**src/rtl/axilite_slave_regs.sv**
```systemverilog
// AXI4-Lite slave register bank.
// Holds C_NUM_REGS word-wide control registers, presents them flattened on
// regs_out, and emits a one-cycle wr_pulse for every register written.
// Write and read channels run independently; every AXI output is registered.
module axilite_slave_regs #(
  parameter int C_AXI_DATA_WIDTH = 32,
  parameter int C_AXI_ADDR_WIDTH = 8,
  parameter int C_NUM_REGS       = 8
) (
  input  logic                                 AXI_ACLK,
  input  logic                                 AXI_ARESETN,
  input  logic [C_AXI_ADDR_WIDTH-1:0]          AXI_AWADDR,
  input  logic [2:0]                           AXI_AWPROT,
  input  logic                                 AXI_AWVALID,
  output logic                                 AXI_AWREADY,
  input  logic [C_AXI_DATA_WIDTH-1:0]          AXI_WDATA,
  input  logic [C_AXI_DATA_WIDTH/8-1:0]        AXI_WSTRB,
  input  logic                                 AXI_WVALID,
  output logic                                 AXI_WREADY,
  output logic [1:0]                           AXI_BRESP,
  output logic                                 AXI_BVALID,
  input  logic                                 AXI_BREADY,
  input  logic [C_AXI_ADDR_WIDTH-1:0]          AXI_ARADDR,
  input  logic [2:0]                           AXI_ARPROT,
  input  logic                                 AXI_ARVALID,
  output logic                                 AXI_ARREADY,
  output logic [C_AXI_DATA_WIDTH-1:0]          AXI_RDATA,
  output logic [1:0]                           AXI_RRESP,
  output logic                                 AXI_RVALID,
  input  logic                                 AXI_RREADY,
  output logic [C_NUM_REGS*C_AXI_DATA_WIDTH-1:0] regs_out,
  output logic [C_NUM_REGS-1:0]                wr_pulse
);

  localparam int DW   = C_AXI_DATA_WIDTH;
  localparam int AW   = C_AXI_ADDR_WIDTH;
  localparam int NB   = DW / 8;
  localparam int IDXW = AW - 2;

  localparam logic [1:0] RESP_OKAY   = 2'b00;
  localparam logic [1:0] RESP_SLVERR = 2'b10;

  typedef enum logic [1:0] {
    W_IDLE = 2'd0,
    W_ADDR = 2'd1,
    W_DATA = 2'd2,
    W_RESP = 2'd3
  } wstate_e;

  // Merge new data into an old word, byte lane by byte lane.
  function automatic logic [DW-1:0] apply_strb(input logic [DW-1:0] old_v,
                                               input logic [DW-1:0] new_v,
                                               input logic [NB-1:0] strb);
    logic [DW-1:0] res;
    res = old_v;
    for (int b = 0; b < NB; b++) begin
      if (strb[b]) begin
        res[b*8 +: 8] = new_v[b*8 +: 8];
      end else begin
        res[b*8 +: 8] = old_v[b*8 +: 8];
      end
    end
    return res;
  endfunction

  // A word index addresses a real register only below C_NUM_REGS.
  function automatic logic in_range(input logic [IDXW-1:0] idx);
    return (32'(idx) < 32'(C_NUM_REGS));
  endfunction

  // Write channel state
  wstate_e           wstate_q;
  logic              awready_q;
  logic              wready_q;
  logic              bvalid_q;
  logic [1:0]        bresp_q;
  logic [IDXW-1:0]   awidx_q;
  logic [DW-1:0]     wdata_q;
  logic [NB-1:0]     wstrb_q;

  // Read channel state
  logic              arready_q;
  logic              rvalid_q;
  logic [DW-1:0]     rdata_q;
  logic [1:0]        rresp_q;

  // Register bank
  logic [DW-1:0]         regs_q [C_NUM_REGS];
  logic [C_NUM_REGS-1:0] wr_pulse_q;

  // Decode and handshake helpers
  logic [IDXW-1:0] aw_idx_s;
  logic [IDXW-1:0] ar_idx_s;
  logic            aw_hs_s;
  logic            w_hs_s;
  logic            b_hs_s;
  logic            ar_hs_s;
  logic            r_hs_s;

  // Write commit selection
  logic            commit_s;
  logic            commit_ok_s;
  logic [IDXW-1:0] cidx_s;
  logic [DW-1:0]   cdata_s;
  logic [NB-1:0]   cstrb_s;
  logic [1:0]      cresp_s;

  logic [DW-1:0]   rd_word_s;
  logic            unused_s;

  assign aw_idx_s = AXI_AWADDR[AW-1:2];
  assign ar_idx_s = AXI_ARADDR[AW-1:2];
  assign aw_hs_s  = AXI_AWVALID & awready_q;
  assign w_hs_s   = AXI_WVALID & wready_q;
  assign b_hs_s   = bvalid_q & AXI_BREADY;
  assign ar_hs_s  = AXI_ARVALID & arready_q;
  assign r_hs_s   = rvalid_q & AXI_RREADY;

  // Protection bits and byte offsets carry no meaning for this bank.
  assign unused_s = ^{AXI_AWPROT, AXI_ARPROT, AXI_AWADDR[1:0], AXI_ARADDR[1:0]};

  // Pick the address/data pair that completes a write this cycle, taking
  // whichever half was latched earlier from the holding registers.
  always_comb begin
    commit_s = 1'b0;
    cidx_s   = aw_idx_s;
    cdata_s  = AXI_WDATA;
    cstrb_s  = AXI_WSTRB;
    case (wstate_q)
      W_IDLE: begin
        commit_s = aw_hs_s & w_hs_s;
      end
      W_ADDR: begin
        commit_s = w_hs_s;
        cidx_s   = awidx_q;
      end
      W_DATA: begin
        commit_s = aw_hs_s;
        cdata_s  = wdata_q;
        cstrb_s  = wstrb_q;
      end
      default: begin
        commit_s = 1'b0;
      end
    endcase
    commit_ok_s = commit_s & in_range(cidx_s);
    if (in_range(cidx_s)) begin
      cresp_s = RESP_OKAY;
    end else begin
      cresp_s = RESP_SLVERR;
    end
  end

  // Write FSM: collects AW and W in any order, then holds B until accepted.
  always_ff @(posedge AXI_ACLK or negedge AXI_ARESETN) begin
    if (!AXI_ARESETN) begin
      wstate_q  <= W_IDLE;
      awready_q <= 1'b0;
      wready_q  <= 1'b0;
      bvalid_q  <= 1'b0;
      bresp_q   <= 2'b00;
      awidx_q   <= {IDXW{1'b0}};
      wdata_q   <= {DW{1'b0}};
      wstrb_q   <= {NB{1'b0}};
    end else if (commit_s) begin
      wstate_q  <= W_RESP;
      awready_q <= 1'b0;
      wready_q  <= 1'b0;
      bvalid_q  <= 1'b1;
      bresp_q   <= cresp_s;
    end else begin
      case (wstate_q)
        W_IDLE: begin
          if (aw_hs_s) begin
            wstate_q  <= W_ADDR;
            awidx_q   <= aw_idx_s;
            awready_q <= 1'b0;
            wready_q  <= 1'b1;
          end else if (w_hs_s) begin
            wstate_q  <= W_DATA;
            wdata_q   <= AXI_WDATA;
            wstrb_q   <= AXI_WSTRB;
            awready_q <= 1'b1;
            wready_q  <= 1'b0;
          end else begin
            awready_q <= 1'b1;
            wready_q  <= 1'b1;
          end
        end
        W_ADDR: begin
          awready_q <= 1'b0;
          wready_q  <= 1'b1;
        end
        W_DATA: begin
          awready_q <= 1'b1;
          wready_q  <= 1'b0;
        end
        W_RESP: begin
          if (b_hs_s) begin
            wstate_q  <= W_IDLE;
            bvalid_q  <= 1'b0;
            bresp_q   <= 2'b00;
            awready_q <= 1'b1;
            wready_q  <= 1'b1;
          end else begin
            awready_q <= 1'b0;
            wready_q  <= 1'b0;
          end
        end
        default: begin
          wstate_q  <= W_IDLE;
          awready_q <= 1'b0;
          wready_q  <= 1'b0;
          bvalid_q  <= 1'b0;
        end
      endcase
    end
  end

  // Register bank update and one-cycle write strobe on the commit edge.
  always_ff @(posedge AXI_ACLK or negedge AXI_ARESETN) begin
    if (!AXI_ARESETN) begin
      wr_pulse_q <= {C_NUM_REGS{1'b0}};
      for (int i = 0; i < C_NUM_REGS; i++) begin
        regs_q[i] <= {DW{1'b0}};
      end
    end else begin
      for (int i = 0; i < C_NUM_REGS; i++) begin
        wr_pulse_q[i] <= commit_ok_s && (32'(cidx_s) == i);
        if (commit_ok_s && (32'(cidx_s) == i)) begin
          regs_q[i] <= apply_strb(regs_q[i], cdata_s, cstrb_s);
        end
      end
    end
  end

  // Read mux; an out-of-range index selects nothing and yields zero.
  always_comb begin
    rd_word_s = {DW{1'b0}};
    for (int i = 0; i < C_NUM_REGS; i++) begin
      rd_word_s = rd_word_s | ({DW{(32'(ar_idx_s) == i)}} & regs_q[i]);
    end
  end

  // Read channel: capture on AR handshake, hold R until accepted.
  always_ff @(posedge AXI_ACLK or negedge AXI_ARESETN) begin
    if (!AXI_ARESETN) begin
      arready_q <= 1'b0;
      rvalid_q  <= 1'b0;
      rdata_q   <= {DW{1'b0}};
      rresp_q   <= 2'b00;
    end else if (ar_hs_s) begin
      arready_q <= 1'b0;
      rvalid_q  <= 1'b1;
      rdata_q   <= rd_word_s;
      if (in_range(ar_idx_s)) begin
        rresp_q <= RESP_OKAY;
      end else begin
        rresp_q <= RESP_SLVERR;
      end
    end else if (r_hs_s) begin
      arready_q <= 1'b1;
      rvalid_q  <= 1'b0;
    end else begin
      arready_q <= ~rvalid_q;
    end
  end

  // Flatten the register array onto regs_out.
  for (genvar g = 0; g < C_NUM_REGS; g++) begin : g_regs_out
    assign regs_out[g*DW +: DW] = regs_q[g];
  end

  assign AXI_AWREADY = awready_q;
  assign AXI_WREADY  = wready_q;
  assign AXI_BVALID  = bvalid_q;
  assign AXI_BRESP   = bresp_q;
  assign AXI_ARREADY = arready_q;
  assign AXI_RVALID  = rvalid_q;
  assign AXI_RDATA   = rdata_q;
  assign AXI_RRESP   = rresp_q;
  assign wr_pulse    = wr_pulse_q;

endmodule
```
**config.mk**
```make
export PLATFORM = asap7
export DESIGN_NAME = axilite_slave_regs
export DESIGN_NICKNAME = d
export VERILOG_FILES = /design/src/rtl/axilite_slave_regs.sv
export SDC_FILE = /design/constraint.sdc
export NUM_CORES = 1
export LEC_CHECK = 0
export ABC_CLOCK_PERIOD_IN_PS = 300
export BUFFER_PORTS_ARGS = -buffer_cell BUFx2_ASAP7_75t_R
export CORE_MARGIN = 2
export CORE_UTILIZATION = 35
export CORNER = BC
export DETAILED_ROUTE_END_ITERATION = 8
export GPL_TIMING_DRIVEN = 0
export SETUP_SLACK_MARGIN = 2.0
export SKIP_CTS_REPAIR_TIMING = 1
export SLEW_MARGIN = 40
export SYNTH_ARGS = -nofsm -noshare
export SYNTH_HDL_FRONTEND = slang
export SYNTH_SLANG_ARGS = --single-unit
```
**constraint.sdc**
```tcl
# times in ps, capacitances in fF
create_clock -name AXI_ACLK -period 300 [get_ports AXI_ACLK]
set_clock_uncertainty 15 [all_clocks]
set_input_delay 60 -clock AXI_ACLK [delete_from_list [all_inputs] [get_ports AXI_ACLK]]
set_output_delay 60 -clock AXI_ACLK [all_outputs]
set_load 1 [all_outputs]
```
Word level (Yosys, flattened, before mapping)
Cells that the tools add are included.
Word-level totals
  memory bits (writable): 0
  bits in read-only memories: 0
  logic and storage cells: 170
  bits in registers: 349
  bits in latches: 0
  input bits: 65
  memories: 0
Operators by class
  $mul: 0
  bitwise operators: 25
  eq/ne operators: 19
  div/mod/pow operators: 0
  multiplexer cells: 28
  add/subtract/negate cells: 0
  shift operators: 0
  magnitude comparators: 2
  reductions and logical operators: 51
Operator list (count)
  $and 32x32->32: 8
  $or 32x32->32: 7
  $reduce_and 2->1: 33
  $eq 6x3->1 const B: 8
  $mux 32: 1
  $eq 6x2->1 const B: 4
  $mux 2: 8
  $mux 1: 13
  $eq 6x1->1 const B: 2
  $logic_not 6->1: 2
  $lt 6x4->1 const B: 2
  $logic_and 1x1->1: 8
  $pmux 1 s4: 2
  $and 1x1->1: 7
  $mux 6: 1
  $reduce_and 3->1: 2
  $reduce_bool 2->1: 3
  $eq 2x2->1 const B: 2
  $mux 4: 1
  $ne 4x4->1 const B: 1
  $pmux 2 s2: 1
  $reduce_and 4->1: 1
  $ne 3x3->1 const B: 1
  $not 1->1: 3
  other kinds (4): 4

Depth between registers and ports, before layout
Gate-level depths: netlist of run 1.
  depth in word-level cells: 9
  depth in mapped cells: 9
  depth with buffers taken out: 5

Worst setup path after synthesis of run 1
OpenSTA, ideal clock, no wires.
  path kind: register to register
  start point: register wstate_q[1]
  end point: register regs_q (netlist bit regs_out[136])
  setup slack: 58.4 ps
  clock period less this slack: 241.6 ps
  stages on the path, launching flop included: 10
  arrival time: 211.2 ps
  cells stage by stage: DFFASRHQNx1 > BUFx6f > INVx3 > BUFx6f > OAI21x1 > OA211x2 > BUFx3 > BUFx2 > AND4x1 > AOI21x1
On the way
  word-level cells in the longest chain between the ends: 6
RTL lines
  from (decl): RTL line 72  | wstate_e wstate_q;
  from (signal assigned): RTL line 157  | wstate_q <= W_IDLE;
  from (signal assigned): RTL line 166  | wstate_q <= W_RESP;
  from (signal assigned): RTL line 175  | wstate_q <= W_ADDR;
  $eq 2x1->1: RTL line 129  | case (wstate_q)
  $mux 6: RTL line 129
  $lt 6x4->1: RTL line 68  | return (32'(idx) < 32'(C_NUM_REGS));
  $and 1x1->1: RTL line 146  | commit_ok_s = commit_s & in_range(cidx_s);
  $logic_and 1x1->1: RTL line 230  | if (commit_ok_s && (32'(cidx_s) == i)) begin
  $reduce_and 2->1 (no line)
  to (signal, indexed assignment): RTL line 225  | regs_q[i] <= {DW{1'b0}};
  to (signal, indexed assignment): RTL line 231  | regs_q[i] <= apply_strb(regs_q[i], cdata_s, cstrb_s);
  to (decl): RTL line 88  | logic [DW-1:0] regs_q [C_NUM_REGS];
Parallel ways exist; a longest one is shown, timed or not.
A chain may end at the register's enable or synchronous reset.

Final worst setup path of run 1
  start point: register wstate_q[1]
  end point: register regs_q (netlist bit regs_out[96])
The elaborated chain is that of the path after synthesis.

==> results of run 1 <==
[state kept, by name (all words and copies together), names as in the netlist, 2 cells and up]
register / cells
awidx_q: 6
wdata_q: 32
wstrb_q: 4
AXI_RDATA: 32
regs_out: 256
wstate_q: 2
wr_pulse: 8
[area by class of cell]
type                       count  share of cell area
inverter                     323              0.0426
sequential                   347               0.395
buffer                       151              0.0348
tap                          256              0.0224
tie                          349              0.0459
multi-input combinational    983               0.335
timing repair buffer         438               0.100
clock inverter                 8             0.00206
clock buffer                  27              0.0225
[cells by family after synthesis]
family / share of synthesized area
AO/OA/AOI/OAI: 0.251
buffers and inverters: 0.0959
AND/OR/NAND/NOR: 0.163
flip-flops: 0.490
other: 0.000326
[stage by stage]
step,hold slack (ps),cells,worst slack (ps)
final,1.51,2882,5.91
after global routing,0.313,2882,2.91
after CTS,-22.0,2806,11.5
after detailed placement,23.7,2771,1.14
after global placement,23.5,2766,-260
after floorplan,22.2,2153,58.4
[worst max-delay path: cells and delay by family (launching register included)]
kind / cells / cell delay [ps]
AND/OR/NAND/NOR: 2 / 77
AO/OA/AOI/OAI: 2 / 55
buffers and inverters: 4 / 83
flip-flops: 1 / 42
[power groups by stage]
stage	Sequential [µW]	Combinational, µW	Clock [µW]
finish	2270	2180	1380
detailed placement	2310	2130	0
CTS	2270	2130	1380
floorplan	2250	1500	0
global route	2280	2250	1420
global placement	2360	2100	0
[worst max path at each step]
stage / depth (start not counted) / end / slack, ps
2_1_floorplan: 9 / regs_out[136] / 58
3_3_place_gp: 1 / AXI_RDATA[16] / -260
3_5_place_dp: 7 / AXI_RDATA[22] / 1
4_1_cts: 8 / regs_out[96] / 12
5_1_grt: 8 / regs_out[96] / 3
6_report: 8 / regs_out[96] / 6
[routing by layer]
metal | vias up | share of wire | track usage | routed length, µm
M5 | 10 | 0.049 | 0.0320 | 514
M1 | 7617 | - | - | -
M4 | 388 | 0.16 | 0.0585 | 1660
M2 | 13200 | 0.32 | 0.253 | 3340
M6 | 2 | 0.00057 | 0.000182 | 6
M7 | - | 0 | 0 | 0
M3 | 2314 | 0.48 | 0.242 | 5010
[Yosys cell counts]
master                   number  area share
AND2x2_ASAP7_75t_R            8      0.0026
AND3x1_ASAP7_75t_R           18      0.0059
AND4x1_ASAP7_75t_R          261       0.099
AO211x2_ASAP7_75t_R           1     0.00087
AO21x1_ASAP7_75t_R           57       0.019
AO221x1_ASAP7_75t_R           1     0.00054
AOI211x1_ASAP7_75t_R          3      0.0020
AOI21x1_ASAP7_75t_R         256        0.11
AOI221x1_ASAP7_75t_R          1     0.00076
AOI22x1_ASAP7_75t_R          32       0.017
BUFx2_ASAP7_75t_R           127       0.034
BUFx3_ASAP7_75t_R            19      0.0062
BUFx4f_ASAP7_75t_R            2     0.00087
BUFx6f_ASAP7_75t_R            3      0.0016
DFFASRHQNx1_ASAP7_75t_R     347        0.49
INVx1_ASAP7_75t_R           321       0.052
INVx2_ASAP7_75t_R             1     0.00022
INVx3_ASAP7_75t_R             1     0.00027
NAND2x1_ASAP7_75t_R           6      0.0020
NAND3x1_ASAP7_75t_R          28       0.017
NAND3x2_ASAP7_75t_R           4      0.0043
NOR2x1_ASAP7_75t_R           40       0.013
NOR3x1_ASAP7_75t_R            1     0.00060
OA211x2_ASAP7_75t_R          48       0.021
OA21x2_ASAP7_75t_R           50       0.019
OA222x2_ASAP7_75t_R          29       0.019
OA22x2_ASAP7_75t_R           40       0.022
OA33x2_ASAP7_75t_R            2      0.0011
OAI21x1_ASAP7_75t_R          38       0.016
OAI22x1_ASAP7_75t_R           4      0.0022
OR2x2_ASAP7_75t_R            28      0.0091
OR3x1_ASAP7_75t_R            16      0.0052
OR4x1_ASAP7_75t_R             7      0.0027
OR5x1_ASAP7_75t_R             4      0.0017
TIEHIx1_ASAP7_75t_R           1     0.00016
TIELOx1_ASAP7_75t_R           1     0.00016
==> impl_metrics.yaml, run 1 <==
run_status:
  run_status: "completed"
flow_run:
  max_cap_viol_count: 0
setup_path:
  reg2reg_depth: 8
  kind_of_critical_path: "reg2reg"
  critical_path.most_common_cell: "BUFx3_ASAP7_75t_R"
  timing.rr.start: "wstate_q[1]"
  regToRegEndpoint: "regs_out[96]"
  cpMaxStageDelayCell: "NAND3x1_ASAP7_75t_R"
  worstSetupStartpoint: "wstate_q[1]"
  r2r_setup_slack_ps: 6
  startpoint_type: "flop"
  critical_path_required_time_ps: 343
  cp_max_fo: 10
  critical_path_arrival_ps: 338
  end_kind: "flop"
  crit_chain: "BUFx6f, INVx3, NAND2x1, AOI221x1, BUFx3, BUFx3, NAND3x1, AO21x1"
  timing.critical_path.slowest_cell_delay_ps: 50
power_and_ir_drop:
  total_power_after_layout_uw: 5830
  p_leak_uw: 0.200
  pwr-share-seq: 0.389
  total_net_switching_power_uw: 2350
  max-vdd-ir-drop_v: 0.00866
  internal-power_uw: 3480
  sw_ratio: 0.403
  comb_power_share: 0.374
  power_density_nw_per_um2: 17500
  clock_power_share: 0.236
grt:
  groute.usage.overall: 0.119
  grt_first_pass_wirelength_um: 14200
  grt_overflow: 0
  largest_net_degree_at_the_start_of_global_routing: 78
  grt_pass1_vias: 20200
logic_synthesis:
  synth_seq_area_share: 0.490
  syn_area_per_cell_um2: 0.149
  synthesis.area_um2: 269
  synthDistinctLibCells: 36
  yosys_reg_bits: 347
  total_number_of_yosys_warnings: 1
  netlist_instances: 1806
layout:
  multi_input_logic_area_um2: 111
  layout.core_utilization: 0.437
  number_of_antenna_repair_diodes: 0
  number_of_nets_at_the_end_of_the_flow: 2678
  sequential_cell_area_um2: 132
  synthToLayoutAreaGrowth_pct: 23.8
  mostFrequentLayoutCell: "BUFx2_ASAP7_75t_R"
  fillerInstances: 3957
  mostFrequentLayoutCells: "BUFx2_ASAP7_75t_R (560), DFFASRHQNx1_ASAP7_75t_R (347), TIEHIx1_ASAP7_75t_R (347), INVx1_ASAP7_75t_R (321), AND4x1_ASAP7_75t_R (261)"
  post-route-cell-area_um2: 333
  drive_gt1_frac: 0.318
worst_hold_path:
  worstHoldEndpoint: "wdata_q[12]"
  min-delay-path-class: "in2reg"
  whs_path_depth: 3
  hold_start: "AXI_WDATA[12]"
clock_tree:
  tritoncts_num_sinks: 347
  cts.root.buffer_cell: "BUFx8_ASAP7_75t_R"
  clock_latency_ps: 72
  level_count_of_the_clock_h_tree: 1
  number_of_buffers_created_by_cts: 20
  clock_tree_from_tritoncts: "built"
  clkTransAtPathRegs_ps: 15
  ctsLongestPathBuffers: 3
sta:
  max-slew-margin-rel: 0.378
  totalNegativeSetupSlack_ps: 0
  rsz0062_at_grt: "no"
  report.final.slew_viol_count: 0
  worst-slew-pin-transition_ps: 199
  final.min_clock_period_ps: 294
  final.period_utilization: 0.980
  setup_viol: 0
  timing.fmax_mhz: 3400
  hold_violations: 0
drt:
  drt_iter0_markers: 817
  totalWireLength_um: 10500
  dr_total_vias: 23500
  antenna_violating_nets_post_route: 0
  drt-vias-per-instance: 8.15
  detailed_route_wire_length_per_cell_um: 3.65
  drc: 0
  first_pass_iteration_count_of_the_detailed_router: 5
placed_design:
  place_hpwl_um: 8120
  dp_area_um2: 319
  placement.io_buffers: 357
  routabilityCongestion: 0.613
die:
  start_util: 0.353
  die-area_um2: 1010
  placement_rows: 102
  die_width_um: 31.7
  die_h_um: 31.7
  boundaryPins: 370
  core_region_area_um2: 761
Power figures use the tool's default switching activity.
==> run 2, diff against run 1 <==
Settings changed: CORE_UTILIZATION 35 to 40.
==> run 2 against run 1 <==
Against the previous run:
- clock power rose by 4%
- die area fell by 11%
- first-iteration DRC count fell by 29%
- global-route usage rose by 1.1 points
- critical endpoint unchanged
==> impl_metrics.yaml, run 2 (same netlist as run 1, synthesis figures left out) <==
sta:
  hold_violations: 0
  rsz0062_at_grt: "no"
  report.final.slew_viol_count: 0
  setup_slack_ps: 4.35
  final.min_clock_period_ps: 296
  max-slew-margin-rel: 0.431
  timing.fmax_mhz: 3380
  setup_viol: 0
  final.period_utilization: 0.986
  totalNegativeSetupSlack_ps: 0
  worst-slew-pin-transition_ps: 182
  worst_hold_slack_ps: 2.62
setup_path:
  critical_path.most_common_cell: "BUFx3_ASAP7_75t_R"
  reg2reg_depth: 8
  startpoint_type: "flop"
  timing.critical_path.slowest_cell_delay_ps: 50
  end_kind: "flop"
  crit_chain: "BUFx6f, INVx3, NAND2x1, AOI221x1, BUFx3, BUFx3, NAND3x1, AO21x1"
  cpMaxStageDelayCell: "NAND3x1_ASAP7_75t_R"
  r2r_setup_slack_ps: 4
  critical_path_arrival_ps: 336
  cp_top_family: "buffers and inverters"
  worstSetupStartpoint: "wstate_q[1]"
  regToRegEndpoint: "regs_out[96]"
  critical_path_required_time_ps: 341
  worstSetupPathDepth: 8
  crit_buf_inv: 4
  worst_setup_path_endpoint: "regs_out[96]"
  timing.rr.start: "wstate_q[1]"
  kind_of_critical_path: "reg2reg"
  cp_max_fo: 10
power_and_ir_drop:
  power_density_nw_per_um2: 17600
  max-vdd-ir-drop_v: 0.00676
  total_power_after_layout_uw: 5870
  p_leak_uw: 0.201
grt:
  grt_first_pass_wirelength_um: 14000
  grt_overflow: 0
  groute.usage.overall: 0.130
  globalRoutem4Util: 0.0647
  largest_net_degree_at_the_start_of_global_routing: 78
  global_route.usage.m2: 0.279
  grt.m3_usage: 0.268
  grt_busiest_layer: "M2"
  grt_pass1_vias: 19500
worst_hold_path:
  whs_path_depth: 3
  min-delay-path-class: "in2reg"
drt:
  drc: 0
  totalWireLength_um: 10200
  dr_total_vias: 23500
  detailed_route_wire_length_per_cell_um: 3.56
  antenna_violating_nets_post_route: 0
  drt-vias-per-instance: 8.22
  first_pass_iteration_count_of_the_detailed_router: 4
  drt_iter0_markers: 578
placed_design:
  preCtsSetupSlack_ps: 9.11
  dp_area_um2: 319
  place_hpwl_um: 7840
  placement.io_buffers: 357
  routabilityCongestion: 0.620
clock_tree:
  number_of_buffers_created_by_cts: 20
  tritoncts_num_sinks: 347
  cts.root.buffer_cell: "BUFx8_ASAP7_75t_R"
  clock_tree_from_tritoncts: "built"
  clkTransAtPathRegs_ps: 17
  ctsLongestPathBuffers: 3
  clock_latency_ps: 72
  level_count_of_the_clock_h_tree: 1
layout:
  post-route-cell-area_um2: 333
  mostFrequentLayoutCell: "BUFx2_ASAP7_75t_R"
  largest_reg_flops: 256
  multi_input_logic_area_um2: 111
  number_of_nets_at_the_end_of_the_flow: 2677
  number_of_antenna_repair_diodes: 0
  mostFrequentLayoutCells: "BUFx2_ASAP7_75t_R (560), DFFASRHQNx1_ASAP7_75t_R (347), TIEHIx1_ASAP7_75t_R (347), INVx1_ASAP7_75t_R (321), AND4x1_ASAP7_75t_R (261)"
  synthToLayoutAreaGrowth_pct: 23.9
  sequential_cell_area_um2: 132
  drive_gt1_frac: 0.318
  fillerInstances: 3622
flow_run:
  max_cap_viol_count: 0
die:
  placement_rows: 95
  core_region_area_um2: 663
  die-area_um2: 895
  start_util: 0.405
  boundaryPins: 370
  die_width_um: 29.9
  die_h_um: 29.9
run_status:
  run_status: "completed"
[run 2: cell count changes in the layout (fill, tap and decap cells not counted)]
cell,delta
CKINVDCx8_ASAP7_75t_R,+1
BUFx8_ASAP7_75t_R,+4
INVx4_ASAP7_75t_R,-3
INVx3_ASAP7_75t_R,-2
[run 2: worst min-delay path by stage]
| stage | startpoint | end | slack (ps) |
|---|---|---|---|
| 2_1_floorplan | AXI_RDATA[15] | AXI_RDATA[15] | 22 |
| 5_1_grt | AXI_WDATA[1] | wdata_q[1] | 0.2 |
| 4_1_cts | AXI_ARESETN | regs_out[240] | -27 |
| 6_report | AXI_WDATA[1] | wdata_q[1] | 3 |
| 3_5_place_dp | AXI_RDATA[27] | AXI_RDATA[27] | 24 |
| 3_3_place_gp | AXI_RDATA[12] | AXI_RDATA[12] | 23 |
[run 2: worst reg2reg max path, stage delays in order, from the launching register on]
cell and delay (ps):
DFFASRHQNx1_ASAP7_75t_R 44, BUFx6f_ASAP7_75t_R 17, INVx3_ASAP7_75t_R 10, NAND2x1_ASAP7_75t_R 28, AOI221x1_ASAP7_75t_R 31, BUFx3_ASAP7_75t_R 26
BUFx3_ASAP7_75t_R 33, NAND3x1_ASAP7_75t_R 51, AO21x1_ASAP7_75t_R 24
[run 2: cell type report]
type | count | area share
well taps | 238 | 0.0208
inverters | 323 | 0.0426
clock inverters | 4 | 0.00180
clock buffers | 32 | 0.0248
repair buffers | 437 | 0.0997
flip-flops and latches | 347 | 0.395
tie cells | 349 | 0.0459
plain buffers | 151 | 0.0348
multi-input cells | 983 | 0.334
[run 2: metrics by stage]
step | instances | util
finish | 2864 | 0.502
global route | 2864 | 0.502
CTS | 2789 | 0.493
detailed placement | 2753 | 0.480
global placement | 2748 | 0.478
floorplan | 2153 | -
[run 2: per-layer routing]
layer | share of wire | wire (µm) | vias up
M7 | 0 | 0 | -
M6 | 0.0014 | 14 | 0
M5 | 0.036 | 368 | 10
M4 | 0.15 | 1550 | 315
M3 | 0.49 | 4970 | 2303
M2 | 0.32 | 3300 | 13300
M1 | - | - | 7615
[run 2: where the power goes]
| part | switching (µW) | internal, µW |
|---|---|---|
| Clock | 653 | 777 |
| Sequential | 273 | 2000 |
| Combinational | 1400 | 771 |
==> run 3, diff against run 2 <==
Settings changed: ABC_CLOCK_PERIOD_IN_PS 300 to 309.
Clock period 300 ps to 309 ps, I/O delays scaled along.
==> run 3 against run 2 <==
Against the previous run:
- highest routed layer unchanged
- power is 3.0% lower
- core utilization fell by 0.23 points
- largest power group unchanged
- non-clock buffer count down 21
==> impl_metrics.yaml, run 3 (same netlist as run 1, synthesis figures left out) <==
run_status:
  run_status: "completed"
setup_path:
  end_kind: "flop"
  kind_of_critical_path: "reg2reg"
  regToRegEndpoint: "regs_out[96]"
  cp_max_fo: 10
  cp_top_family: "buffers and inverters"
  critical_path.most_common_cell: "BUFx3_ASAP7_75t_R"
  startpoint_type: "flop"
  critical_path_arrival_ps: 335
  timing.rr.start: "wstate_q[1]"
  crit_chain: "BUFx6f, INVx3, NAND2x1, AOI221x1, BUFx3, BUFx3, NAND3x1, AO21x1"
  crit_buf_inv: 4
  timing.critical_path.slowest_cell_delay_ps: 49
  cpMaxStageDelayCell: "NAND3x1_ASAP7_75t_R"
  reg2reg_depth: 8
  critical_path_required_time_ps: 350
  r2r_setup_slack_ps: 15
layout:
  fillerInstances: 3613
  drive_gt1_frac: 0.313
  number_of_antenna_repair_diodes: 0
  post-route-cell-area_um2: 331
  largest_reg_flops: 256
  number_of_nets_at_the_end_of_the_flow: 2656
  mostFrequentLayoutCells: "BUFx2_ASAP7_75t_R (539), DFFASRHQNx1_ASAP7_75t_R (347), TIEHIx1_ASAP7_75t_R (347), INVx1_ASAP7_75t_R (321), AND4x1_ASAP7_75t_R (261)"
  layout.core_utilization: 0.499
  mostFrequentLayoutCell: "BUFx2_ASAP7_75t_R"
  synthToLayoutAreaGrowth_pct: 23.3
power_and_ir_drop:
  power_density_nw_per_um2: 17200
  comb_power_share: 0.369
  internal-power_uw: 3440
  sw_ratio: 0.397
  clock_power_share: 0.244
  pwr-share-seq: 0.387
  p_leak_uw: 0.200
  max-vdd-ir-drop_v: 0.00650
  total_net_switching_power_uw: 2260
drt:
  drt_iter0_markers: 660
  dr_total_vias: 23400
  wl_m4_um: 1560
  drt-vias-per-instance: 8.22
  first_pass_iteration_count_of_the_detailed_router: 4
  dr_wl_m3_um: 4970
  detailed_route_wire_length_per_cell_um: 3.58
  totalWireLength_um: 10200
  antenna_violating_nets_post_route: 0
  drc: 0
  route.layer.m2.wl_um: 3270
worst_hold_path:
  hold_start: "AXI_WDATA[5]"
  whs_path_depth: 3
  worstHoldEndpoint: "wdata_q[5]"
  min-delay-path-class: "in2reg"
grt:
  grt_first_pass_wirelength_um: 14000
  grt_pass1_vias: 19500
  grt_overflow: 0
  largest_net_degree_at_the_start_of_global_routing: 78
  groute.usage.overall: 0.130
sta:
  hold_violations: 0
  setup_slack_ps: 14.6
  report.final.slew_viol_count: 0
  totalNegativeSetupSlack_ps: 0
  final.min_clock_period_ps: 294
  setup_viol: 0
  max-slew-margin-rel: 0.476
  rsz0062_at_grt: "no"
  timing.fmax_mhz: 3400
  final.period_utilization: 0.953
  worst_hold_slack_ps: 1.87
  worst-slew-pin-transition_ps: 168
die:
  start_util: 0.405
  boundaryPins: 370
  die-area_um2: 895
  die_width_um: 29.9
  die_h_um: 29.9
  core_region_area_um2: 663
  placement_rows: 95
clock_tree:
  number_of_buffers_created_by_cts: 20
  level_count_of_the_clock_h_tree: 1
  clkTransAtPathRegs_ps: 15
  ctsLongestPathBuffers: 3
  clock_latency_ps: 71
  cts.root.buffer_cell: "BUFx8_ASAP7_75t_R"
  tritoncts_num_sinks: 347
  clock_tree_from_tritoncts: "built"
placed_design:
  placement.io_buffers: 357
  routabilityCongestion: 0.620
  place_hpwl_um: 7840
  dp_area_um2: 319
  preCtsSetupSlack_ps: 16.3
flow_run:
  max_cap_viol_count: 0
run 3: worst register-to-register path: cells and delay by family, from the launching register on:
kind                   cells  stage delay (ps)
AO/OA/AOI/OAI              2               56
flip-flops                 1               44
AND/OR/NAND/NOR            2               79
buffers and inverters      4               86
run 3: worst max-delay path by stage:
| stage | startpoint | to | cells after the start |
|---|---|---|---|
| 2_1_floorplan | wstate_q[1] | regs_out[136] | 9 |
| 3_3_place_gp | AXI_ARESETN | AXI_ARREADY | 1 |
| 3_5_place_dp | AXI_ARADDR[5] | AXI_RDATA[22] | 7 |
| 4_1_cts | wstate_q[1] | regs_out[96] | 8 |
| 5_1_grt | wstate_q[1] | regs_out[96] | 8 |
| 6_report | wstate_q[1] | regs_out[96] | 8 |
run 3: through the flow:
| stage | total power [µW] | std cells |
|---|---|---|
| after floorplan | 3640 | 2153 |
| after global placement | 4320 | 2748 |
| after detailed placement | 4290 | 2753 |
| after CTS | 5640 | 2789 |
| after global routing | 5820 | 2843 |
| final | 5700 | 2843 |
run 3: power by group through the flow:
stage          Combinational (µW)  Clock [µW]  Sequential, µW
6_report                     2100        1390            2200
5_1_grt                      2170        1430            2220
4_1_cts                      2060        1380            2200
3_5_place_dp                 2050           0            2240
3_3_place_gp                 2030           0            2290
2_1_floorplan                1450           0            2190
run 3: routing by layer:
layer  global-route usage  share of wire  vias to the layer above
M1                      -              -                     7573
M2                  0.279           0.32                    13200
M3                  0.268           0.49                     2273
M4                 0.0647           0.15                      320
M5                 0.0251          0.036                       12
M6                0.00136         0.0028                        0
M7                      0              0                        -
run 3: cell type report:
class / count / area [µm²] / area share
clock buffers: 32 / 8.25 / 0.0249
flip-flops and latches: 347 / 132 / 0.397
plain buffers: 151 / 11.6 / 0.0350
well taps: 238 / 6.94 / 0.0209
clock inverters: 4 / 0.598 / 0.00180
inverters: 323 / 14.2 / 0.0428
tie cells: 349 / 15.3 / 0.0461
multi-input cells: 983 / 111 / 0.336
repair buffers: 416 / 31.7 / 0.0956
